This run uses the ASAP7 PDK with modified .lib files. The gates' delay, capacitance and power values were changed, so the results differ from those of the original ASAP7. The other PDK files (.lef, .gds, wire RC) are unchanged.

===== src/rtl/calc_entry_ctrl.sv =====
`default_nettype none
// ---------------------------------------------------------------------------
// Module  : calc_entry_ctrl
// Brief   : Button conditioning and operand/operation entry sequencer for the
//           add/sub calculator ALU.
// Revision: 1.0 - initial release
// ---------------------------------------------------------------------------
module calc_entry_ctrl #(
    parameter int WIDTH     = 4,
    parameter int DB_CYCLES = 8388608,
    parameter int DB_W      = 24
) (
    input  logic                     clk,
    input  logic                     clr_n,
    input  logic                     x1,
    input  logic                     x0,
    input  logic                     add,
    input  logic                     sub,
    input  logic                     result,
    input  logic                     alu_done,
    input  logic                     alu_error,
    output logic [WIDTH-1:0]         a,
    output logic [WIDTH-1:0]         b,
    output logic [$clog2(WIDTH)-1:0] bit_idx,
    output logic                     sel_b,
    output logic                     op_valid,
    output logic                     op_sub,
    output logic                     start,
    output logic                     busy,
    output logic                     show_result,
    output logic                     err
);

    localparam int NBTN  = 5;
    localparam int IDX_W = $clog2(WIDTH);
    localparam logic [DB_W-1:0]  c_db_last  = DB_W'(DB_CYCLES - 1);
    localparam logic [IDX_W-1:0] c_idx_msb  = IDX_W'(WIDTH - 1);
    localparam logic [IDX_W-1:0] c_idx_next = IDX_W'(WIDTH - 2);

    typedef enum logic {
        DB_IDLE    = 1'b0,
        DB_PRESSED = 1'b1
    } db_state_t;

    typedef enum logic [2:0] {
        ST_ENTER_A = 3'd0,
        ST_ENTER_B = 3'd1,
        ST_READY   = 3'd2,
        ST_EXEC    = 3'd3,
        ST_SHOW    = 3'd4
    } state_t;

    // Button order: {result, sub, add, x0, x1}
    logic [NBTN-1:0] w_raw;
    logic [NBTN-1:0] r_sync1;
    logic [NBTN-1:0] r_sync2;
    logic [NBTN-1:0] w_press;

    assign w_raw = {result, sub, add, x0, x1};

    always_ff @(posedge clk or negedge clr_n) begin
        if (!clr_n) begin
            r_sync1 <= '0;
            r_sync2 <= '0;
        end else begin
            r_sync1 <= w_raw;
            r_sync2 <= r_sync1;
        end
    end

    for (genvar g = 0; g < NBTN; g++) begin : g_btn
        db_state_t       r_db;
        db_state_t       w_db_nxt;
        logic [DB_W-1:0] r_cnt;
        logic [DB_W-1:0] w_cnt_nxt;
        logic            r_pulse;
        logic            w_pulse_nxt;

        always_ff @(posedge clk or negedge clr_n) begin
            if (!clr_n) begin
                r_db    <= DB_IDLE;
                r_cnt   <= '0;
                r_pulse <= 1'b0;
            end else begin
                r_db    <= w_db_nxt;
                r_cnt   <= w_cnt_nxt;
                r_pulse <= w_pulse_nxt;
            end
        end

        // Counter only advances on consecutive cycles at the opposite level.
        always_comb begin
            w_db_nxt    = r_db;
            w_cnt_nxt   = '0;
            w_pulse_nxt = 1'b0;
            case (r_db)
                DB_IDLE: begin
                    if (r_sync2[g]) begin
                        if (r_cnt == c_db_last) begin
                            w_db_nxt    = DB_PRESSED;
                            w_pulse_nxt = 1'b1;
                        end else begin
                            w_cnt_nxt = r_cnt + 1'b1;
                        end
                    end
                end
                DB_PRESSED: begin
                    if (!r_sync2[g]) begin
                        if (r_cnt == c_db_last) begin
                            w_db_nxt = DB_IDLE;
                        end else begin
                            w_cnt_nxt = r_cnt + 1'b1;
                        end
                    end
                end
                default: w_db_nxt = DB_IDLE;
            endcase
        end

        assign w_press[g] = r_pulse;
    end

    state_t             r_state;
    state_t             w_state_nxt;
    logic [WIDTH-1:0]   w_a_nxt;
    logic [WIDTH-1:0]   w_b_nxt;
    logic [IDX_W-1:0]   w_idx_nxt;
    logic               w_op_valid_nxt;
    logic               w_op_sub_nxt;
    logic               w_start_nxt;
    logic               w_busy_nxt;
    logic               w_show_nxt;
    logic               w_err_nxt;
    logic               w_bit_pulse;
    logic               w_bit_val;
    logic               w_op_pulse;
    logic               w_res_pulse;

    assign w_bit_pulse = w_press[0] | w_press[1];
    assign w_bit_val   = w_press[0];
    assign w_op_pulse  = w_press[2] ^ w_press[3];
    assign w_res_pulse = w_press[4];

    always_ff @(posedge clk or negedge clr_n) begin
        if (!clr_n) begin
            r_state     <= ST_ENTER_A;
            a           <= '0;
            b           <= '0;
            bit_idx     <= c_idx_msb;
            sel_b       <= 1'b0;
            op_valid    <= 1'b0;
            op_sub      <= 1'b0;
            start       <= 1'b0;
            busy        <= 1'b0;
            show_result <= 1'b0;
            err         <= 1'b0;
        end else begin
            r_state     <= w_state_nxt;
            a           <= w_a_nxt;
            b           <= w_b_nxt;
            bit_idx     <= w_idx_nxt;
            sel_b       <= (w_state_nxt == ST_ENTER_B);
            op_valid    <= w_op_valid_nxt;
            op_sub      <= w_op_sub_nxt;
            start       <= w_start_nxt;
            busy        <= w_busy_nxt;
            show_result <= w_show_nxt;
            err         <= w_err_nxt;
        end
    end

    always_comb begin
        w_state_nxt    = r_state;
        w_a_nxt        = a;
        w_b_nxt        = b;
        w_idx_nxt      = bit_idx;
        w_op_valid_nxt = op_valid;
        w_op_sub_nxt   = op_sub;
        w_start_nxt    = 1'b0;
        w_busy_nxt     = busy;
        w_show_nxt     = show_result;
        w_err_nxt      = err;
        case (r_state)
            ST_ENTER_A, ST_ENTER_B: begin
                if (w_bit_pulse) begin
                    if (r_state == ST_ENTER_A) begin
                        w_a_nxt[bit_idx] = w_bit_val;
                    end else begin
                        w_b_nxt[bit_idx] = w_bit_val;
                    end
                    if (bit_idx == '0) begin
                        w_idx_nxt   = c_idx_msb;
                        w_state_nxt = (r_state == ST_ENTER_A) ? ST_ENTER_B : ST_READY;
                    end else begin
                        w_idx_nxt = bit_idx - 1'b1;
                    end
                end
            end
            ST_READY: begin
                if (w_res_pulse && op_valid) begin
                    w_state_nxt = ST_EXEC;
                    w_start_nxt = 1'b1;
                    w_busy_nxt  = 1'b1;
                end
            end
            ST_EXEC: begin
                if (alu_done) begin
                    w_state_nxt = ST_SHOW;
                    w_err_nxt   = alu_error;
                    w_busy_nxt  = 1'b0;
                    w_show_nxt  = 1'b1;
                end
            end
            ST_SHOW: begin
                if (w_res_pulse) begin
                    w_state_nxt = ST_EXEC;
                    w_start_nxt = 1'b1;
                    w_busy_nxt  = 1'b1;
                    w_show_nxt  = 1'b0;
                end else if (w_bit_pulse) begin
                    // The pressed key is the first bit of a fresh operand A.
                    w_state_nxt           = ST_ENTER_A;
                    w_a_nxt               = '0;
                    w_a_nxt[WIDTH-1]      = w_bit_val;
                    w_b_nxt               = '0;
                    w_idx_nxt             = c_idx_next;
                    w_show_nxt            = 1'b0;
                    w_err_nxt             = 1'b0;
                    w_op_valid_nxt        = 1'b0;
                end
            end
            default: w_state_nxt = ST_ENTER_A;
        endcase
        // Applied last so an op key pressed alongside a new-entry bit still sticks.
        if (w_op_pulse && (r_state != ST_EXEC)) begin
            w_op_valid_nxt = 1'b1;
            w_op_sub_nxt   = w_press[3];
        end
    end

endmodule
`default_nettype wire

===== config.mk =====
export PLATFORM = asap7
export DESIGN_NAME = calc_entry_ctrl
export DESIGN_NICKNAME = d
export VERILOG_FILES = /design/src/rtl/calc_entry_ctrl.sv
export SDC_FILE = /design/constraint.sdc
export NUM_CORES = 1
export LEC_CHECK = 0
export BUFFER_PORTS_ARGS = -buffer_cell BUFx2_ASAP7_75t_R
export CORE_UTILIZATION = 60
export CORNER = TC
export CTS_BUF_LIST = BUFx8_ASAP7_75t_R
export CTS_CLUSTER_DIAMETER = 40
export DETAILED_ROUTE_END_ITERATION = 10
export GPL_TIMING_DRIVEN = 0
export PLACE_DENSITY = 0.79
export REMOVE_ABC_BUFFERS = 1
export SYNTH_ARGS = -nofsm -noshare
export SYNTH_HDL_FRONTEND = slang
export SYNTH_SLANG_ARGS = --single-unit
export TC_NLDM_LIB_FILES = /design/modified/asap7sc7p5t_AO_RVT_TT_nldm_211120.lib /design/modified/asap7sc7p5t_INVBUF_RVT_TT_nldm_220122.lib /design/modified/asap7sc7p5t_OA_RVT_TT_nldm_211120.lib /design/modified/asap7sc7p5t_SIMPLE_RVT_TT_nldm_211120.lib /design/modified/asap7sc7p5t_SEQ_RVT_TT_nldm_220123.lib
export TNS_END_PERCENT = 1

===== constraint.sdc =====
# times in ps, capacitances in fF
create_clock -name clk -period 440 [get_ports clk]
set_input_delay 22 -clock clk [delete_from_list [all_inputs] [get_ports clk]]
set_output_delay 22 -clock clk [all_outputs]
set_load 3 [all_outputs]

===== asap7_excerpts/config.mk =====
# Excerpt of asap7/config.mk
# The design's config.mk overrides what is set with ?=.
export DONT_USE_CELLS          = *x1p*_ASAP7* *xp*_ASAP7*
export DONT_USE_CELLS          += SDF* ICG*
export MIN_ROUTING_LAYER       ?= M2
export MIN_CLK_ROUTING_LAYER   ?= M4
export MAX_ROUTING_LAYER       ?= M7

===== asap7_excerpts/tech.lef =====
# Excerpt of asap7/lef/asap7_tech_1x_201209.lef
LAYER M1
  TYPE ROUTING ;
  DIRECTION VERTICAL ;
  PITCH 0.036 ;
  WIDTH 0.018 ;
END M1
LAYER M2
  TYPE ROUTING ;
  DIRECTION HORIZONTAL ;
  WIDTH 0.018 ;
  PITCH 0.045 0.036 ;
END M2
LAYER M3
  TYPE ROUTING ;
  DIRECTION VERTICAL ;
  PITCH 0.036 ;
  WIDTH 0.018 ;
END M3
LAYER M4
  TYPE ROUTING ;
  DIRECTION HORIZONTAL ;
  PITCH 0.048 ;
  WIDTH 0.024 ;
END M4
LAYER M5
  TYPE ROUTING ;
  DIRECTION VERTICAL ;
  PITCH 0.048 ;
  WIDTH 0.024 ;
END M5
LAYER M6
  TYPE ROUTING ;
  DIRECTION HORIZONTAL ;
  PITCH 0.064 ;
  WIDTH 0.032 ;
END M6
LAYER M7
  TYPE ROUTING ;
  DIRECTION VERTICAL ;
  PITCH 0.064 ;
  WIDTH 0.032 ;
  TYPE ROUTING ;
  DIRECTION VERTICAL ;
END M7
# Excerpt of asap7/lef/asap7sc7p5t_28_R_1x_220121a.lef
SITE asap7sc7p5t
  CLASS CORE ;
  SIZE 0.054 BY 0.270 ;
END asap7sc7p5t

===== asap7_excerpts/setRC.tcl =====
# Excerpt of asap7/setRC.tcl
# Resistance in kohm and capacitance in fF, per um of wire. Final timing uses extracted values instead.
set_layer_rc -layer M2 -resistance 4.62311E-02 -capacitance 1.84542E-01
set_layer_rc -layer M3 -resistance 3.63251E-02 -capacitance 1.53955E-01
set_layer_rc -layer M4 -resistance 2.03083E-02 -capacitance 1.89434E-01
set_layer_rc -layer M5 -resistance 1.93005E-02 -capacitance 1.71593E-01
set_layer_rc -layer M6 -resistance 1.18619E-02 -capacitance 1.76146E-01
set_layer_rc -layer M7 -resistance 1.25311E-02 -capacitance 1.47030E-01
set_wire_rc -signal -resistance 3.23151E-02 -capacitance 1.73323E-01
set_wire_rc -clock -resistance 5.13971E-02 -capacitance 1.44549E-01

===== asap7_excerpts/modified/cells.lib =====
/* modified .lib (not the original values) */
/* An excerpt, not the whole library; the values are the modified ones that the flow read. Cells:
   for some kinds of gate, the type with the most total area after synthesis (run 1). It also covers
   part of the worst setup path after layout (run 1). Some of that path's arcs have their delay
   table, with only the index points near the path's slews and loads. Where several tables fit an
   arc's edges, the slowest sets its delay; tables that set no delay on this path are left out.
   Further tables are examples, with their first few index points only. All files have the units and
   conditions of the first. Other cells, attributes and tables are omitted. */
/* /design/modified/asap7sc7p5t_AO_RVT_TT_nldm_211120.lib (modified) */
library (asap7sc7p5t_AO_RVT_TT_nldm_211120) {
  delay_model : table_lookup;
  capacitive_load_unit (1,ff);
  leakage_power_unit : "1pW";
  time_unit : "1ps";
  voltage_unit : "1V";
  nom_voltage : 0.7;
  lu_table_template (delay_template_7x7_x1) {
    variable_1 : input_net_transition;
    variable_2 : total_output_net_capacitance;
  }
  cell (AOI21x1_ASAP7_75t_R) {
    area : 0.11664;
    leakage_power () {
      value : 257.727;
    }
    pin (Y) {
      direction : output;
      function : "(!A1 * !B) + (!A2 * !B)";
      timing () {
        related_pin : "A1";
        timing_sense : negative_unate;
        timing_type : combinational;
        cell_rise (delay_template_7x7_x1) {
          index_1 ("5, 10, 20");
          index_2 ("0.36, 0.72, 1.44");
          values ( \
            "7.73055, 9.17626, 11.9542", \
            "8.91054, 10.3425, 13.1371", \
            "10.6712, 12.395, 15.5005" \
          );
        }
      }
    }
    pin (A1) {
      direction : input;
      capacitance : 1.4574;
    }
    pin (A2) {
      direction : input;
      capacitance : 1.26191;
    }
    pin (B) {
      direction : input;
      capacitance : 1.48602;
    }
  }
}
/* /design/modified/asap7sc7p5t_INVBUF_RVT_TT_nldm_220122.lib (modified) */
library (asap7sc7p5t_INVBUF_RVT_TT_nldm_211120) {
  lu_table_template (delay_template_7x7_x1) {
    variable_1 : input_net_transition;
    variable_2 : total_output_net_capacitance;
  }
  cell (BUFx2_ASAP7_75t_R) {
    area : 0.0729;
    leakage_power () {
      value : 171.897;
    }
    pin (Y) {
      direction : output;
      function : "A";
      timing () {
        related_pin : "A";
        timing_sense : positive_unate;
        timing_type : combinational;
        cell_rise (delay_template_7x7_x1) {
          index_1 ("5, 10");
          index_2 ("1.44, 2.88, 5.76");
          values ( \
            "10.2835, 12.2968, 15.9249", \
            "11.3629, 13.334, 17.0285" \
          );
        }
      }
    }
    pin (A) {
      direction : input;
      capacitance : 0.539622;
    }
  }
  cell (INVx1_ASAP7_75t_R) {
    area : 0.04374;
    leakage_power () {
      value : 50.6472;
    }
    pin (Y) {
      direction : output;
      function : "!A";
      timing () {
        related_pin : "A";
        timing_sense : negative_unate;
        timing_type : combinational;
        cell_rise (delay_template_7x7_x1) {
          index_1 ("5, 10, 20");
          index_2 ("0.72, 1.44");
          values ( \
            "6.07829, 8.6603", \
            "7.65544, 10.222", \
            "10.202, 13.4364" \
          );
        }
      }
    }
    pin (A) {
      direction : input;
      capacitance : 0.737714;
    }
  }
}
/* /design/modified/asap7sc7p5t_OA_RVT_TT_nldm_211120.lib (modified) */
library (asap7sc7p5t_OA_RVT_TT_nldm_211120) {
  lu_table_template (delay_template_7x7_x1) {
    variable_1 : input_net_transition;
    variable_2 : total_output_net_capacitance;
  }
  power_lut_template (power_template_7x7_x1) {
    variable_1 : input_transition_time;
    variable_2 : total_output_net_capacitance;
  }
  cell (OA211x2_ASAP7_75t_R) {
    area : 0.11664;
    pin (Y) {
      direction : output;
      function : "(A1 * B * C) + (A2 * B * C)";
      timing () {
        related_pin : "B";
        timing_sense : positive_unate;
        timing_type : combinational;
        when : "(A1 * A2 * C)";
        cell_fall (delay_template_7x7_x1) {
          index_1 ("10, 20, 40");
          index_2 ("1.44, 2.88, 5.76");
          values ( \
            "26.5215, 29.4322, 34.0332", \
            "28.8978, 31.7945, 36.4266", \
            "34.364, 37.2224, 41.8912" \
          );
        }
      }
    }
    pin (A1) {
      direction : input;
      capacitance : 0.58571;
    }
    pin (A2) {
      direction : input;
      capacitance : 0.62029;
    }
    pin (B) {
      direction : input;
      capacitance : 0.472574;
    }
    pin (C) {
      direction : input;
      capacitance : 0.485345;
    }
  }
  cell (OAI21x1_ASAP7_75t_R) {
    area : 0.11664;
    leakage_power () {
      value : 219.933;
    }
    pin (Y) {
      direction : output;
      function : "(!A1 * !A2) + (!B)";
      internal_power () {
        related_pin : "B";
        when : "(!A1 * A2)";
        rise_power (power_template_7x7_x1) {
          index_1 ("5, 10, 20");
          index_2 ("0.72, 1.44");
          values ( \
            "0.285613, 0.288681", \
            "0.277294, 0.28285", \
            "0.273679, 0.275302" \
          );
        }
      }
    }
    pin (A1) {
      direction : input;
      capacitance : 1.33488;
    }
    pin (A2) {
      direction : input;
      capacitance : 1.143;
    }
    pin (B) {
      direction : input;
      capacitance : 1.50083;
    }
  }
}
/* /design/modified/asap7sc7p5t_SIMPLE_RVT_TT_nldm_211120.lib (modified) */
library (asap7sc7p5t_SIMPLE_RVT_TT_nldm_211120) {
  lu_table_template (delay_template_7x7_x1) {
    variable_1 : input_net_transition;
    variable_2 : total_output_net_capacitance;
  }
  power_lut_template (power_template_7x7_x1) {
    variable_1 : input_transition_time;
    variable_2 : total_output_net_capacitance;
  }
  cell (AND3x1_ASAP7_75t_R) {
    area : 0.08748;
    leakage_power () {
      value : 164.239;
    }
    pin (Y) {
      direction : output;
      function : "(A * B * C)";
      timing () {
        related_pin : "A";
        timing_sense : positive_unate;
        timing_type : combinational;
        cell_rise (delay_template_7x7_x1) {
          index_1 ("5, 10, 20");
          index_2 ("0.72, 1.44, 2.88");
          values ( \
            "16.4274, 19.2642, 24.1157", \
            "17.3993, 20.2715, 25.0673", \
            "19.5488, 22.3385, 27.1815" \
          );
        }
      }
      internal_power () {
        related_pin : "C";
        rise_power (power_template_7x7_x1) {
          index_1 ("5, 10");
          index_2 ("0.72, 1.44");
          values ( \
            "0.0701894, 0.0732511", \
            "0.0678812, 0.0708027" \
          );
        }
      }
    }
    pin (A) {
      direction : input;
      capacitance : 0.849247;
    }
    pin (B) {
      direction : input;
      capacitance : 0.796342;
    }
    pin (C) {
      direction : input;
      capacitance : 0.795298;
    }
  }
  cell (NAND2x1_ASAP7_75t_R) {
    area : 0.08748;
    leakage_power () {
      value : 89.4108;
    }
    pin (Y) {
      direction : output;
      function : "(!A) + (!B)";
      timing () {
        related_pin : "A";
        timing_sense : negative_unate;
        timing_type : combinational;
        cell_rise (delay_template_7x7_x1) {
          index_1 ("5, 10, 20");
          index_2 ("0.72, 1.44, 2.88");
          values ( \
            "9.75447, 12.5408, 17.9754", \
            "11.3669, 14.2448, 19.6612", \
            "14.8057, 17.6292, 23.1128" \
          );
        }
      }
    }
    pin (A) {
      direction : input;
      capacitance : 1.00999;
    }
    pin (B) {
      direction : input;
      capacitance : 1.01014;
    }
  }
  cell (NOR3x1_ASAP7_75t_R) {
    area : 0.16038;
    leakage_power () {
      value : 162.077;
    }
    pin (Y) {
      direction : output;
      function : "(!A * !B * !C)";
      timing () {
        related_pin : "A";
        timing_sense : negative_unate;
        timing_type : combinational;
        cell_rise (delay_template_7x7_x1) {
          index_1 ("5, 10");
          index_2 ("0.72, 1.44, 2.88");
          values ( \
            "5.77291, 7.65519, 11.3115", \
            "6.62136, 8.55584, 12.185" \
          );
        }
      }
    }
    pin (A) {
      direction : input;
      capacitance : 1.75007;
    }
    pin (B) {
      direction : input;
      capacitance : 1.70002;
    }
    pin (C) {
      direction : input;
      capacitance : 1.64282;
    }
  }
  cell (OR4x1_ASAP7_75t_R) {
    area : 0.10206;
    leakage_power () {
      value : 106.592;
    }
    pin (Y) {
      direction : output;
      function : "(A) + (B) + (C) + (D)";
      timing () {
        related_pin : "B";
        timing_sense : positive_unate;
        timing_type : combinational;
        cell_fall (delay_template_7x7_x1) {
          index_1 ("80, 160, 320");
          index_2 ("1.44, 2.88");
          values ( \
            "44.0026, 49.6015", \
            "53.3683, 59.1917", \
            "68.2347, 74.3916" \
          );
        }
      }
      timing () {
        related_pin : "C";
        timing_sense : positive_unate;
        timing_type : combinational;
        cell_fall (delay_template_7x7_x1) {
          index_1 ("40, 80");
          index_2 ("11.52, 23.04, 46.08");
          values ( \
            "69.1384, 100.039, 161.313", \
            "74.717, 105.655, 166.951" \
          );
        }
      }
    }
    pin (A) {
      direction : input;
      capacitance : 0.780989;
    }
    pin (B) {
      direction : input;
      capacitance : 0.72293;
    }
    pin (C) {
      direction : input;
      capacitance : 0.717588;
    }
    pin (D) {
      direction : input;
      capacitance : 0.743074;
    }
  }
  cell (OR5x1_ASAP7_75t_R) {
    area : 0.11664;
    pin (Y) {
      direction : output;
      function : "(A) + (B) + (C) + (D) + (E)";
      timing () {
        related_pin : "E";
        timing_sense : positive_unate;
        timing_type : combinational;
        cell_fall (delay_template_7x7_x1) {
          index_1 ("20, 40, 80");
          index_2 ("5.76, 11.52, 23.04");
          values ( \
            "59.1057, 75.9413, 107.245", \
            "61.7563, 78.5855, 109.901", \
            "65.9726, 82.8708, 114.129" \
          );
        }
      }
    }
    pin (A) {
      direction : input;
      capacitance : 0.676826;
    }
    pin (B) {
      direction : input;
      capacitance : 0.615264;
    }
    pin (C) {
      direction : input;
      capacitance : 0.613088;
    }
    pin (D) {
      direction : input;
      capacitance : 0.613913;
    }
    pin (E) {
      direction : input;
      capacitance : 0.662787;
    }
  }
  cell (TIEHIx1_ASAP7_75t_R) {
    area : 0.04374;
    leakage_power () {
      value : 0.876833;
    }
    pin (H) {
      direction : output;
      function : "1";
    }
  }
  cell (XOR2x2_ASAP7_75t_R) {
    area : 0.16038;
    leakage_power () {
      value : 325.441;
    }
    pin (Y) {
      direction : output;
      function : "(A * !B) + (!A * B)";
      timing () {
        related_pin : "A";
        timing_sense : positive_unate;
        timing_type : combinational;
        when : "!B";
        cell_rise (delay_template_7x7_x1) {
          index_1 ("5, 10, 20");
          index_2 ("1.44, 2.88");
          values ( \
            "15.9022, 18.5991", \
            "16.7349, 19.43", \
            "18.279, 20.9615" \
          );
        }
      }
    }
    pin (A) {
      direction : input;
      capacitance : 1.27996;
    }
    pin (B) {
      direction : input;
      capacitance : 1.35112;
    }
  }
}
/* /design/modified/asap7sc7p5t_SEQ_RVT_TT_nldm_220123.lib (modified) */
library (asap7sc7p5t_SEQ_RVT_TT_nldm_220123) {
  lu_table_template (delay_template_7x7) {
    variable_1 : input_net_transition;
    variable_2 : total_output_net_capacitance;
  }
  power_lut_template (passive_power_template_7x1) {
    variable_1 : input_transition_time;
  }
  cell (DFFASRHQNx1_ASAP7_75t_R) {
    area : 0.37908;
    leakage_power () {
      value : 629.05;
    }
    pin (QN) {
      direction : output;
      function : "IQN";
      timing () {
        related_pin : "CLK";
        timing_sense : non_unate;
        timing_type : rising_edge;
        cell_fall (delay_template_7x7) {
          index_1 ("10, 20");
          index_2 ("2.88, 5.76");
          values ( \
            "65.4981, 78.2558", \
            "68.6909, 81.4508" \
          );
        }
      }
    }
    pin (CLK) {
      direction : input;
      capacitance : 0.50456;
      internal_power () {
        when : "(!D * !RESETN * !SETN * !QN)";
        rise_power (passive_power_template_7x1) {
          index_1 ("5, 10, 20");
          values ( \
            "0.256333, 0.253544, 0.248859" \
          );
        }
      }
    }
    pin (D) {
      direction : input;
      capacitance : 0.61223;
    }
    pin (RESETN) {
      direction : input;
      capacitance : 0.806371;
    }
    pin (SETN) {
      direction : input;
      capacitance : 1.1766;
    }
    ff (IQN,IQNN) {
      clear : "!SETN";
      clocked_on : "CLK";
      next_state : "!D";
      preset : "!RESETN";
    }
  }
}

The following results are with the modified .lib, not the original.
After elaboration in Yosys (flattened, before gate mapping)
Cells that the tools add are included.
- bits in registers: 160
- latch bits: 0
- RAM bits: 0
- memory bits (read-only): 0
- logic and storage cells: 175
- memories kept: 0
- $add $sub $neg: 6
- multiply operators: 0
- divide/modulo/power cells: 0
- magnitude comparators: 2
- eq/ne operators: 21
- shifts and indexed selects: 0
- multiplexer cells: 93
- bitwise operators: 7
- reductions and logical operators: 18
- operator list (operator ; number):
    two-way mux 24 bit ; 15
    one-hot mux 24 bit (2 select lines) ; 5
    adder 24 x 1 -> 24 bit (second input constant) ; 5
    equality test 24 x 23 -> 1 bit (second input constant) ; 5
    two-way mux 1 bit ; 38
    two-way mux 4 bit ; 8
    two-way mux 3 bit ; 6
    != test 2 bit (second input constant) ; 8
    one-hot mux 1 bit (2 select lines) ; 8
    one-hot mux 4 bit (2 select lines) ; 2
    one-hot mux 3 bit (4 select lines) ; 1
    AND reduction 4 bit ; 3
    two-way mux 2 bit ; 5
    AND reduction 5 bit ; 2
    bitwise mux 4 bit ; 2
    nonzero test 2 bit ; 4
    equality test 3 x 1 -> 1 bit (second input constant) ; 2
    equality test 3 x 2 -> 1 bit (second input constant) ; 2
    AND reduction 3 bit ; 2
    NOT 1 bit ; 5
    one-hot mux 2 bit (2 select lines) ; 1
    equality test 3 bit (second input constant) ; 1
    logical AND 1 bit ; 3
    zero test 3 bit ; 1
    13 further kinds ; 13

Depth between registers and ports, before layout
Gate-level depths: netlist (run 1).
- depth in word-level cells: 8
- depth in mapped cells: 7
- gate-level depth less buffers: 4

Worst setup path after synthesis (run 1)
OpenSTA, ideal clock, no wires.
- path kind: register to register
- from: register g_btn[0].r_cnt[0]
- to: register g_btn[0].r_cnt[16]
- arrival time: 227.8 ps
- data required time: 417.1 ps
- slack: 189.3 ps
- cell stages (with the launch flop): 7
- period minus slack after synthesis: 250.7 ps
- cells stage by stage: DFFASRHQNx1 -> OR5x1 -> BUFx3 -> OR3x1 -> BUFx3 -> OR4x1 -> AOI21x1
- cells in the longest elaborated chain, start to end: 4
- elaborated cells on any way between the ends: 6
- those cells by class: add/sub: 1; eq/ne: 1; mux: 4
- ends and longest elaborated chain (what ; RTL line ; source):
    from (decl) ; 74 ; logic [DB_W-1:0] r_cnt;
    from (signal assigned) ; 86 ; r_cnt <= w_cnt_nxt;
    adder 24 x 1 -> 24 bit / equality test 24 x 23 -> 1 bit (equally long branches) ; - ;
    two-way mux 24 bit (*) ; 99, 109 ;
    two-way mux 24 bit (on tied branches) ; 108, 98 ;
    one-hot mux 24 bit (2 select lines) (*) ; 96 ; case (r_db)
    net g_btn[0].w_cnt_nxt[16] ; 75 ; logic [DB_W-1:0] w_cnt_nxt;
The timed path passes the listed nets; every way through them passes the cells marked *.
A chain may end at the register's enable or synchronous reset.

Final worst setup path (run 1)
- from: register g_btn[1].r_cnt[0]
- to: register g_btn[1].r_cnt[18]
- cells in the longest elaborated chain, start to end: 4
- elaborated cells on any way between the ends: 6
- those cells by class: add/sub: 1; eq/ne: 1; mux: 4
- ends and longest elaborated chain (what ; RTL line):
    from (decl) ; 74
    from (signal assigned) ; 86
    adder 24 x 1 -> 24 bit / equality test 24 x 23 -> 1 bit (equally long branches) ; -
    two-way mux 24 bit (*) ; 99, 109
    two-way mux 24 bit (on tied branches) ; 108, 98
    one-hot mux 24 bit (2 select lines) (*) ; 96
    net g_btn[1].w_cnt_nxt[18] ; 75
Marks and branches as above.

Use of the excerpt's cells after synthesis (run 1)
- cells by type (cell type ; number ; area (µm²)):
    DFFASRHQNx1 ; 160 ; 60.653
    AND3x1 ; 74 ; 6.474
    OAI21x1 ; 41 ; 4.782
    OR4x1 ; 42 ; 4.287
    NAND2x1 ; 40 ; 3.499
    INVx1 ; 66 ; 2.887
    NOR3x1 ; 18 ; 2.887
    XOR2x2 ; 18 ; 2.887
    BUFx2 ; 33 ; 2.406
    AOI21x1 ; 20 ; 2.333
    OR5x1 ; 16 ; 1.866
    OA211x2 ; 15 ; 1.750
    TIEHIx1 ; 1 ; 0.044
    other types (19) ; 195 ; 21.243
    all cells ; 739 ; 117.996

Cell delays on the worst setup path of the routed design (run 1)
Loads are pin plus wire capacitance. Wire resistance can move a delay away from a plain table lookup.
- path kind: register to register
- launch clock arrival: 37.5 ps
- arcs (cell type ; arc ; transitions ; wire delay to the input (ps) ; slew at the input (ps) ; output load (fF) ; cell delay (ps)):
    DFFASRHQNx1 ; CLK -> QN ; rise -> fall ; 0.0 ; 11.4 ; 5.24 ; 76.0
    OR5x1 ; E -> Y ; fall -> fall ; 0.5 ; 52.9 ; 9.52 ; 72.9
    OR4x1 ; C -> Y ; fall -> fall ; 2.2 ; 66.6 ; 23.62 ; 102.1
    OR4x1 ; B -> Y ; fall -> fall ; 5.5 ; 147.6 ; 1.88 ; 53.6
    OA211x2 ; B -> Y ; fall -> fall ; 0.1 ; 20.8 ; 0.69 ; 27.6
- arrival time: 378.1 ps
- data required time: 470.5 ps
- slack: 92.3 ps

The following results are with the modified .lib, not the original.
==> results.txt, run 1 <==
The flow ran to the end, and the final reports show no timing, DRC or antenna violations. The tools report the count of antenna diodes in the layout as 0. The tools report the total chip power as 568 uW. The power density over the cells was 4280 nW/um^2.

Of the total synthesized cell area, the portion taken by AND, OR, NAND and NOR gates is 25.1%. The worst hold margin came out at 0.651 ps. In this run the tightest slew margin relative to its limit is 42.7%.

The level count of the clock H-tree is 4, and the fill cell total of the finished layout is 916. The global-route wire length before repair was 3080 um. TritonCTS built the clock tree. The worst setup path is launched from a register. In this run the worst path has a maximum fanout of 19.

The count of nets left with antenna violations once routing finished came out at 0. Using the TritonRoute via totals, the vias-per-cell ratio works out to 7.25. The congestion estimate from routability-driven global placement came to 0.571. The worst-case IR drop observed on VDD is 2200 uV. The run gives 32 as the unique cell type count in the Yosys netlist. Clock latency on the worst-skew pair, taken at its later pin, is 38 ps.

The mean instance size in the synthesized netlist works out to 0.160 um^2. The run gives 51 as the cell row count. The run gives 193 um^2 as the floorplan core area. Dividing the detail-routed wire length by the instance count gives 1.73 um. The slew at the pin closest to its max-slew limit was 184 ps; the via count of the first global-routing pass was 6912. The number of max-slew violations in the final report is 0.

The startpoint identified for the worst register-to-register timing path is g_btn[1].r_cnt[0]$_DFF_PN0_. Setup repair after global routing left no endpoint under its margin. After legalization and detailed placement, the total HPWL measured 1240 um.

In the final layout, the share of cells above drive strength 1 is 19.9%. The number of synthesis warnings was 1. At the end of the flow, the number of nets in the layout was 929. Summing the areas of all fa, ha and maj instances in the mapped netlist gives 0% of the synthesized area. Before antenna repair, the detailed router went through 5 iterations.

During placement, the flow inserted port buffers numbering 25. The number of hold buffers added after CTS was 17. The final-report setup violation count came out at 0.

The remaining design rule violation count is 0, and the sequential cell area fraction in the yosys report is 51.4%. The die is 16.0 um wide. In this run the worst setup path begins at g_btn[1].r_cnt[0]$_DFF_PN0_. In this run, synthesis produced a sequential element count of 160. Detailed routing placed a total of 137 um of wire on M4.

The area growth from synthesis to layout was 12.5%; the fraction of the cycle the final worst path needs was 79.0%. The share of async-settable or async-resettable flops after synthesis was 100%; the area occupied by registers was 60.7 um^2. The detailed router finished its first iteration with 280 violations. The setup path with the least slack is of type register to register. The synthesized netlist devotes 15.4% of its cell area to compound gates. Pin count of the biggest net entering global routing: 70. The run gives 257 um^2 as the area of the die.

Wires add up to 1790 um. The final total negative setup slack came out at 0 ps. The routed design uses 964 um of M3 wire.

Commonest register cell after synthesis: DFFASRHQNx1_ASAP7_75t_R. Timing would allow up to 2880 MHz. The total via count in the routed design was 7500. By area, the combinational part of the netlist is dominated by simple AND/OR/NAND/NOR gates.

The logs give 17 for the clock buffer count from CTS and 127 um^2 for the total cell area at the placement stage. For this block, wires on M2 add up to 657 um. The initial standard-cell utilization of the core was 61.3%; the count of non-filler cells in the finished layout was 1035. The tools report the final number of hold-violating endpoints as 0.

The root buffer cell was BUFx8_ASAP7_75t_R. The data required time of the critical path was 470 ps. For the worst setup path, the data arrival time is 378 ps.

The y dimension of the die was 16.0 um; the clock edge transition at the registers on the reported setup and hold paths was 12 ps. Cell count after synthesis: 739. Of the total synthesized cell area, the portion taken by XOR and XNOR cells is 2.72%.

The run gives 0 as the number of max-cap violations. The global routing usage summed across all routing layers is 8.71%, and the maximum count of clock buffers along a single path is 2. The tools report the leakage power of the design as 0.139 uW. The worst hold path begins at alu_error. Kind of capture point of the worst setup path: a register. The path class of the tightest hold or removal check is primary input to register. The number of gates resized after CTS was 0.

Mapped cell area: 118 um^2. Buffers added to address setup during post-CTS repair amount to 0. Footprint of the multi-input gates: 51.0 um^2. The tools report the overflow left after global routing as 0. The worst setup skew after layout is 4.01 ps.

The number of ports placed on the die boundary came out at 26. The shortest clock period the worst path allows after layout was 348 ps; the number of placed instances, taps included was 985. For the final instance area, the log shows 133 um^2. The clock drives 160 sinks.
## flip-flops by register name, summed over array words and instances (netlist names), 2 cells and up
signal / cells
b: 4
r_sync2: 5
a: 4
r_state: 3
bit_idx: 2
r_sync1: 5
g_btn.r_db: 5
g_btn.r_pulse: 5
g_btn.r_cnt: 120
## report_power, final
group	internal, uW	switching, uW	leakage, uW
Combinational	11.2	32.2	0.0818
Clock	104	173	0.00655
Sequential	240	7.03	0.0502
## critical path, stage by stage (launching register included)
cell	delay (ps)
DFFASRHQNx1_ASAP7_75t_R	76
OR5x1_ASAP7_75t_R	73
OR4x1_ASAP7_75t_R	102
OR4x1_ASAP7_75t_R	54
OA211x2_ASAP7_75t_R	28
## final timing paths
kind / slack [ps] / cells past startpoint / to
worst max-delay path: 92 / 4 / g_btn[1].r_cnt[18]$_DFF_PN0_
max in group asynchronous: 384 / 4 / g_btn[1].r_cnt[5]$_DFF_PN0_
worst min register to register: 44 / 1 / r_sync2[1]$_DFF_PN0_
worst min-delay path: 0.7 / 2 / err$_DFFE_PN0P_
min in group asynchronous: 5 / 4 / r_state[2]$_DFF_PN0_
worst max register to register: 92 / 4 / g_btn[1].r_cnt[18]$_DFF_PN0_
## through the flow
| stage | utilization, % | setup slack (ps) |
|---|---|---|
| finish | 69.0 | 92.3 |
| global route | 69.0 | 89.8 |
| CTS | 68.9 | 97.7 |
| detailed placement | 66.1 | 98.8 |
| global placement | 65.6 | 101 |
| floorplan | - | 118 |
## cells by family after synthesis
family,count (synthesis)
and+or+nand+nor,309
DFF,160
AOI/OAI and AO/OA,141
buffers and inverters,108
xor gates and xnor gates,20
other,1
## cells in the mapped netlist (2+ instances only)
cell,n,area (um^2)
DFFASRHQNx1_ASAP7_75t_R,160,60.7
AND3x1_ASAP7_75t_R,74,6.47
INVx1_ASAP7_75t_R,66,2.89
OR3x1_ASAP7_75t_R,47,4.11
OR4x1_ASAP7_75t_R,42,4.29
OAI21x1_ASAP7_75t_R,41,4.78
NAND2x1_ASAP7_75t_R,40,3.50
BUFx2_ASAP7_75t_R,33,2.41
AND2x2_ASAP7_75t_R,25,2.19
OR2x2_ASAP7_75t_R,21,1.84
AOI21x1_ASAP7_75t_R,20,2.33
NOR3x1_ASAP7_75t_R,18,2.89
XOR2x2_ASAP7_75t_R,18,2.89
OA21x2_ASAP7_75t_R,16,1.63
OR5x1_ASAP7_75t_R,16,1.87
OA211x2_ASAP7_75t_R,15,1.75
NOR2x1_ASAP7_75t_R,14,1.22
AO21x1_ASAP7_75t_R,11,0.962
AND4x1_ASAP7_75t_R,9,0.919
AO31x2_ASAP7_75t_R,9,2.10
AO32x1_ASAP7_75t_R,7,0.816
AO221x1_ASAP7_75t_R,6,0.875
BUFx3_ASAP7_75t_R,6,0.525
OAI22x1_ASAP7_75t_R,5,0.729
AOI221x1_ASAP7_75t_R,4,0.816
OA31x2_ASAP7_75t_R,4,0.875
AOI211x1_ASAP7_75t_R,3,0.525
BUFx6f_ASAP7_75t_R,3,0.437
AND5x1_ASAP7_75t_R,2,0.233
XNOR2x2_ASAP7_75t_R,2,0.321
## metal layers
layer	track usage [%]	share of wire, %
M2	20.1	37
M3	18.3	54
M4	2.50	7.7
M5	1.76	1.5
M6	0	0
M7	0	0
## final cells by class
| class | count | share of cell area, % |
|---|---|---|
| Tap cell | 102 | 2.24 |
| Inverter | 66 | 2.17 |
| Clock inverter | 14 | 0.801 |
| Tie cell | 160 | 5.27 |
| Sequential cell | 160 | 45.7 |
| Timing Repair Buffer | 45 | 3.03 |
| Multi-Input combinational cell | 470 | 38.4 |
| Clock buffer | 18 | 2.37 |
## cell usage in the layout, fill, tap and decap left out, types with 18 or more instances in the layout
master	count
NOR3x1_ASAP7_75t_R	18
OR4x1_ASAP7_75t_R	42
AND3x1_ASAP7_75t_R	74
TIEHIx1_ASAP7_75t_R	160
OAI21x1_ASAP7_75t_R	41
AOI21x1_ASAP7_75t_R	20
OR2x2_ASAP7_75t_R	21
NAND2x1_ASAP7_75t_R	40
BUFx8_ASAP7_75t_R	18
BUFx2_ASAP7_75t_R	42
OR3x1_ASAP7_75t_R	47
DFFASRHQNx1_ASAP7_75t_R	160
XOR2x2_ASAP7_75t_R	18
AND2x2_ASAP7_75t_R	25
INVx1_ASAP7_75t_R	68
Power figures use the tool's default switching activity.
==> run 2: changes to the inputs <==
--- a/config.mk
+++ b/config.mk
@@ -6,13 +6,13 @@
 export NUM_CORES = 1
 export LEC_CHECK = 0
 export BUFFER_PORTS_ARGS = -buffer_cell BUFx2_ASAP7_75t_R
-export CORE_UTILIZATION = 60
+export CORE_UTILIZATION = 58
 export CORNER = TC
 export CTS_BUF_LIST = BUFx8_ASAP7_75t_R
 export CTS_CLUSTER_DIAMETER = 40
 export DETAILED_ROUTE_END_ITERATION = 10
 export GPL_TIMING_DRIVEN = 0
-export PLACE_DENSITY = 0.79
+export PLACE_DENSITY = 0.8
 export REMOVE_ABC_BUFFERS = 1
 export SYNTH_ARGS = -nofsm -noshare
 export SYNTH_HDL_FRONTEND = slang
==> constraint.sdc (replaced) <==
# times in ps, capacitances in fF
create_clock -name clk -period 302 [get_ports clk]
set_input_delay 15.1 -clock clk [delete_from_list [all_inputs] [get_ports clk]]
set_output_delay 15.1 -clock clk [all_outputs]
set_load 3 [all_outputs]
The following results are with the modified .lib, not the original.
==> results.txt, run 2 (synthesis gave the netlist of run 1 again) <==
The horizontal die dimension is 16.3 um, and the clock insertion delay at the later pin of the skew report is 38 ps. The via count of the first global-routing pass was 6985. The tightest min-delay check is of the primary input to register type. The count of antenna diodes in the layout is 0, and the maximum fanout along the worst path is 14. The final-report setup violation count was 0; the cell row count was 52.

Across the VDD grid, the largest voltage drop is 2970 uV. Summed over all cells, the static leakage comes to 0.143 uW. The remaining design rule violation count is 0. The run finished with clean final reports. For this run, the post-layout net count is 945. The root buffer cell chosen for the clock tree is BUFx8_ASAP7_75t_R.

In the finished design, the share of the clock period the worst path needs comes to 96.8%. The congestion estimate from routability-driven global placement came to 0.542. The endpoint arrival time on the critical path is 309 ps.

Global routing finished with a remaining overflow of 0. The clock buffer count from CTS came out at 17. For this run, the slowest stage of the critical path takes 75 ps.

The worst setup path is launched from a register. Dividing total power by cell area gives a power density of 6180 nW/um^2. Final hold analysis gives a worst-case slack of 3.30 ps. From bottom edge to top edge, the die measures 16.3 um. The shortest clock period the worst path allows after layout is 292 ps. Among all stages on the critical path, the largest delay is contributed by DFFASRHQNx1_ASAP7_75t_R. The final wirelength is 1820 um, and the number of flip-flops under the largest register name is 120. Measured on the finished design, the core utilization comes to 67.6%. The detail route stage leaves a number of antenna-violating nets equal to 0. Once detailed placement completed, the half-perimeter wirelength came to 1230 um. The clock edge transition at the registers on the reported setup and hold paths was 12 ps; the count of non-filler cells in the finished layout was 1053. The slew at the pin closest to its max-slew limit is 143 ps. Dividing the detail-routed via count by the number of cells gives 7.15. The number of max-slew violations in the final report was 0. The pre-antenna-repair detailed-routing pass consisted of 4 iterations. The floorplan step defined a die boundary enclosing 264 um^2. In this run the number of H-tree levels came out at 4.

The floorplan core area is 199 um^2, and the maximum count of clock buffers along a single path is 2. The upper clock frequency limit is 3420 MHz, and the quantity of I/O buffers inserted on ports is 25. Pin count of the biggest net entering global routing: 66. After the first detailed-routing iteration, the DRC count stood at 231.

CTS saw 160 sinks. Once the floorplan was initialized, standard cells occupied 59.2% of the core. Max-cap violations in this run came to 0.

The share of final-layout standard cells stronger than drive strength 1 is 21.8%. Average wire per standard cell: 1.73 um. For the number of ports placed on the die boundary, the log shows 26. The run gives 319 ps as the data required time of the critical path.

TritonCTS built the clock tree. In the layout the commonest cells are DFFASRHQNx1_ASAP7_75t_R (160), TIEHIx1_ASAP7_75t_R (160), AND3x1_ASAP7_75t_R (74), INVx1_ASAP7_75t_R (67). The register with the most flip-flops is g_btn.r_cnt. Once placement finished, the instance area stood at 127 um^2. The tools report the total via count in the routed design as 7528. The final total negative setup slack is 0 ps. Traced cell by cell, the critical path runs through OR5x1 > OR3x2 > OR5x1 > AOI21x1. The first global-routing pass estimated 3120 um of wire. The area growth from synthesis to layout was 14.2%. With fillers left out, the area of the finished cells amounts to 135 um^2. The cell that appears most often on the critical path is OR5x1_ASAP7_75t_R. The logs give 55.2% for the headroom to the max-slew limit and 3.82 ps for the worst setup skew after layout. Startpoint-to-endpoint class of the critical path: register to register.

The worst setup path is captured at a register. Setup repair after global routing left no endpoint under its margin. The run gives 8.72% as the global routing usage summed across all routing layers. The final number of hold-violating endpoints is 0, and the number of placed instances, taps included is 987.
run 2: area by class of cell:
type / instances / area, um^2
clock inverters: 13 / 1.21
multi-input cells: 470 / 51.1
repair buffers: 61 / 5.54
tie cells: 160 / 7.00
well taps: 104 / 3.03
fillers: 958 / 64.6
flip-flops and latches: 160 / 60.7
inverters: 66 / 2.89
clock buffers: 19 / 3.32
run 2: power breakdown:
part           switching [uW]  internal, uW
clock network             249           159
logic                    47.5          16.8
registers                10.1           350
total                     307           526
run 2: final timing paths:
kind,cells past startpoint,from,slack (ps),endpoint
worst min register to register,1,r_sync1[1]$_DFF_PN0_,44,r_sync2[1]$_DFF_PN0_
worst max register to register,4,g_btn[0].r_cnt[0]$_DFF_PN0_,10,g_btn[0].r_db$_DFF_PN0_
worst max-delay path,4,g_btn[0].r_cnt[0]$_DFF_PN0_,10,g_btn[0].r_db$_DFF_PN0_
max in group asynchronous,5,clr_n,239,b[2]$_DFFE_PN0P_
worst min-delay path,4,result,3,r_sync1[4]$_DFF_PN0_
min in group asynchronous,5,clr_n,7,g_btn[0].r_cnt[7]$_DFF_PN0_
run 2: timing repair:
action | 4_1_cts | 5_1_grt
hold endpoints to repair | 43 | 0
resized for setup | 4 | 0
hold buffers | 22 | 0
pin swaps | 1 | 1
setup buffers | 5 | 7
gates cloned | 0 | 0
setup endpoints to repair | 20 | 1
run 2: metrics by stage:
step	power, uW	setup WS [ps]
final	833	9.79
after global routing	861	4.94
after CTS	837	3.21
after detailed placement	427	-43.2
after global placement	423	-40.2
after floorplan	406	-20.0
run 2: worst max-delay path: cells and delay by family (launching register included):
family	cells	cell delay, ps
compound gates	1	13
flops	1	75
simple gates	3	179
run 2: routing by layer:
layer / GRT usage [%] / wire [um]
M2: 21.3 / 707
M4: 2.38 / 141
M3: 17.5 / 949
M6: 0 / 0
M7: 0 / 0
M5: 1.68 / 22
==> run 3: changes to the inputs <==
--- a/config.mk
+++ b/config.mk
@@ -6,13 +6,12 @@
 export NUM_CORES = 1
 export LEC_CHECK = 0
 export BUFFER_PORTS_ARGS = -buffer_cell BUFx2_ASAP7_75t_R
-export CORE_UTILIZATION = 58
+export CORE_UTILIZATION = 40
 export CORNER = TC
 export CTS_BUF_LIST = BUFx8_ASAP7_75t_R
 export CTS_CLUSTER_DIAMETER = 40
 export DETAILED_ROUTE_END_ITERATION = 10
 export GPL_TIMING_DRIVEN = 0
-export PLACE_DENSITY = 0.8
 export REMOVE_ABC_BUFFERS = 1
 export SYNTH_ARGS = -nofsm -noshare
 export SYNTH_HDL_FRONTEND = slang
The following results are with the modified .lib, not the original.
==> results.txt, run 3 (synthesis gave the netlist of run 1 again) <==
The logs give 0.531 for the final RePlAce weighted congestion and 0 for the final number of hold-violating endpoints. The tools report the number of max-slew violations in the final report as 0. The remaining design rule violation count was 0; the number of ports placed on the die boundary was 26. In the layout the commonest cells are DFFASRHQNx1_ASAP7_75t_R (160), TIEHIx1_ASAP7_75t_R (160), AND3x1_ASAP7_75t_R (74), INVx1_ASAP7_75t_R (67), BUFx2_ASAP7_75t_R (47). The detailed router placed 7381 vias in this run. After clock tree synthesis, the clock-pin slew on the worst setup and hold paths is 12 ps. Tracing the worst setup path back leads to its startpoint at g_btn[3].r_cnt[0]$_DFF_PN0_. The worst-case IR drop observed on VDD is 2960 uV.

In this run the power density over the cells is 6280 nW/um^2. The depth of the most critical reg-to-reg path came out at 4. Combinational logic is responsible for 7.5% of the overall power. The tightest min-delay check is of the primary input to register type. Via count of the first global-routing pass: 6673. The quantity of I/O buffers inserted on ports is 25. Summed over all failing endpoints, the final setup total negative slack is 0 ps. Setup repair after global routing could not meet its margin everywhere.

The number of flip-flops under the largest register name was 120. Of the total power, the share spent switching nets is 38.3%. TritonCTS built the clock tree. For the worst setup path, the data arrival time is 318 ps.

The share of total power dissipated in sequential elements is 42.5%. Register with the most flip-flops: g_btn.r_cnt. The run gives 38 ps as the clock insertion delay at the later pin of the skew report.

Global routing used 6.21% of the available tracks across all layers. The cell row count is 63. The tools report the final wirelength as 1800 um. The launching element type of the critical path is a register. Floorplan core area: 291 um^2.

The count of nets left with antenna violations once routing finished came out at 0. The area growth from synthesis to layout works out to 14.2%. Dividing the detail-routed wire length by the instance count gives 1.68 um.

Of the cells placed in the final design, the portion with a size suffix greater than 1 is 21.2%. The largest individual stage delay along the critical path comes from the cell DFFASRHQNx1_ASAP7_75t_R. The tools report the number of sinks handled by clock tree synthesis as 160. The total length of routed M4 wires was 104 um. Entering global routing, the biggest net connects 65 pins. Before CTS, the worst setup slack after placement is -41.6 ps. The average vias per placed instance was 6.91. Detailed routing placed a total of 885 um of wire on M3.

The tools report the upper clock frequency limit as 3330 MHz. The clock network is responsible for 49.9% of the overall power. The tools report the kind of capture point of the worst setup path as a register. The global-route M4 utilization is 1.76%, and the count of non-filler cells in the finished layout is 1068. For the headroom to the max-slew limit, the log shows 56.8%. In this run the power spent charging and discharging nets is 324 uW.

M2 is the most crowded layer. Cells fill 46.3% of the core in the end. The detailed-routing wirelength on M2 was 780 um.

Power comes to 846 uW. Reg-to-reg setup timing slack: 2 ps. In this run the clock root is driven by a BUFx8_ASAP7_75t_R. The clock buffer count from CTS is 17, and the y dimension of the die is 19.2 um. For this run, global-route usage on M3 was measured as 12.0%.

The number of max-cap violations is 0. The tools report the endpoint of the worst register-to-register path as g_btn[3].r_db$_DFF_PN0_. Traced cell by cell, the critical path runs through OR5x2 > OR4x2 > OR5x1 > AOI21x1.

Once placement completed, the tool counted placed cells totaling 1009. The shortest clock period the worst path allows after layout came out at 300 ps. The fraction of the cycle the final worst path needs was 99.4%; the data required time of the critical path was 320 ps. Summed over all nets, the half-perimeter wirelength after detailed placement is 1190 um. Overflow left after global routing: 0. For the global-route wire length before repair, the log shows 3060 um.

The floorplan step defined a die boundary enclosing 368 um^2. In this run the deepest clock path goes through 2 buffers. The tools report the termination of the worst setup path as g_btn[3].r_db$_DFF_PN0_. The detailed router finished its first iteration with 150 violations. Of all nets on the critical path, the largest fanout is 13. The slew at the pin closest to its max-slew limit works out to 138 ps. In the post-route analysis, the smallest setup slack over all paths is 1.66 ps. The net count of the finished layout is 938. The leakage power of the design was 0.141 uW; the initial standard-cell utilization of the core was 40.5%.

Setup violations remaining at the end of the flow were counted as 0. The worst register-to-register path begins at g_btn[3].r_cnt[0]$_DFF_PN0_. For the final database, setup skew stands at 3.35 ps. Measured along the x axis, the die boundary spans 19.2 um.

Before antenna repair, the detailed router went through 3 iterations. For this run, the slowest stage of the critical path takes 76 ps. The internal power consumption was 522 uW. Count of antenna diodes in the layout: 0. The run finished with clean final reports.

The startpoint-to-endpoint class of the critical path is register to register. CTS built an H-tree with a depth of 4. For the global-route M2 utilization, the log shows 15.2%.
==> run 3: cell count changes in the layout (fill, tap and decap cells not counted) <==
cell                delta
BUFx3_ASAP7_75t_R      -7
INVx2_ASAP7_75t_R      -3
INVx4_ASAP7_75t_R      +3
INVx6_ASAP7_75t_R      +2
BUFx2_ASAP7_75t_R      +1
BUFx6f_ASAP7_75t_R     -1
BUFx8_ASAP7_75t_R      -1
INVx5_ASAP7_75t_R      -1
==> run 3: worst max-delay path: cells and delay by family, from the launching register on <==
family	cells	cell delay [ps]
simple gates	3	186
compound gates	1	13
flops	1	76
==> run 3: area by class of cell <==
class / count / area [um^2]
Clock inverter: 14 / 1.43
Tie cell: 160 / 7.00
Multi-Input combinational cell: 470 / 51.1
Inverter: 66 / 2.89
Sequential cell: 160 / 60.7
Fill cell: 1477 / 156
Tap cell: 126 / 3.67
Timing Repair Buffer: 54 / 4.86
Clock buffer: 18 / 3.15
==> run 3: routing by layer <==
layer | vias up | part of all wire, %
M7 | - | 0
M6 | 0 | 0
M5 | 0 | 1.6
M4 | 24 | 5.8
M3 | 228 | 49
M2 | 4282 | 43
M1 | 2847 | -
==> run 3: per-stage QoR <==
| step | hold WS, ps | cell area (um^2) |
|---|---|---|
| floorplan | -10.2 | 122 |
| global placement | 14.7 | 127 |
| detailed placement | 14.8 | 128 |
| CTS | 0.275 | 135 |
| global route | 1.06 | 135 |
| finish | 2.82 | 135 |
==> run 3: timing repair <==
item | 4_1_cts | 5_1_grt
gates resized for setup | 3 | 1
hold buffers | 22 | 1
endpoints found under the setup margin | 20 | 4
pin swaps | 1 | 0
cloned | 0 | 0
endpoints found under the hold margin | 40 | 1
setup buffers | 4 | 0
==> run 3: how the worst min path moves through the flow <==
stage / cells after the start / startpoint / to
after floorplan: 0 / clr_n / bit_idx[0]$_DFFE_PN1P_
after global placement: 1 / x0 / r_sync1[1]$_DFF_PN0_
after detailed placement: 1 / add / r_sync1[2]$_DFF_PN0_
after CTS: 4 / x0 / r_sync1[1]$_DFF_PN0_
after global routing: 4 / result / r_sync1[4]$_DFF_PN0_
final: 4 / result / r_sync1[4]$_DFF_PN0_
==> run 3: power groups by stage <==
| stage | logic [uW] | registers, uW | clock network [uW] |
|---|---|---|---|
| finish | 63.9 | 360 | 422 |
| global route | 68.9 | 360 | 451 |
| CTS | 63.8 | 360 | 431 |
| detailed placement | 60.3 | 367 | 0 |
| global placement | 57.3 | 367 | 0 |
| floorplan | 40.3 | 366 | 0 |
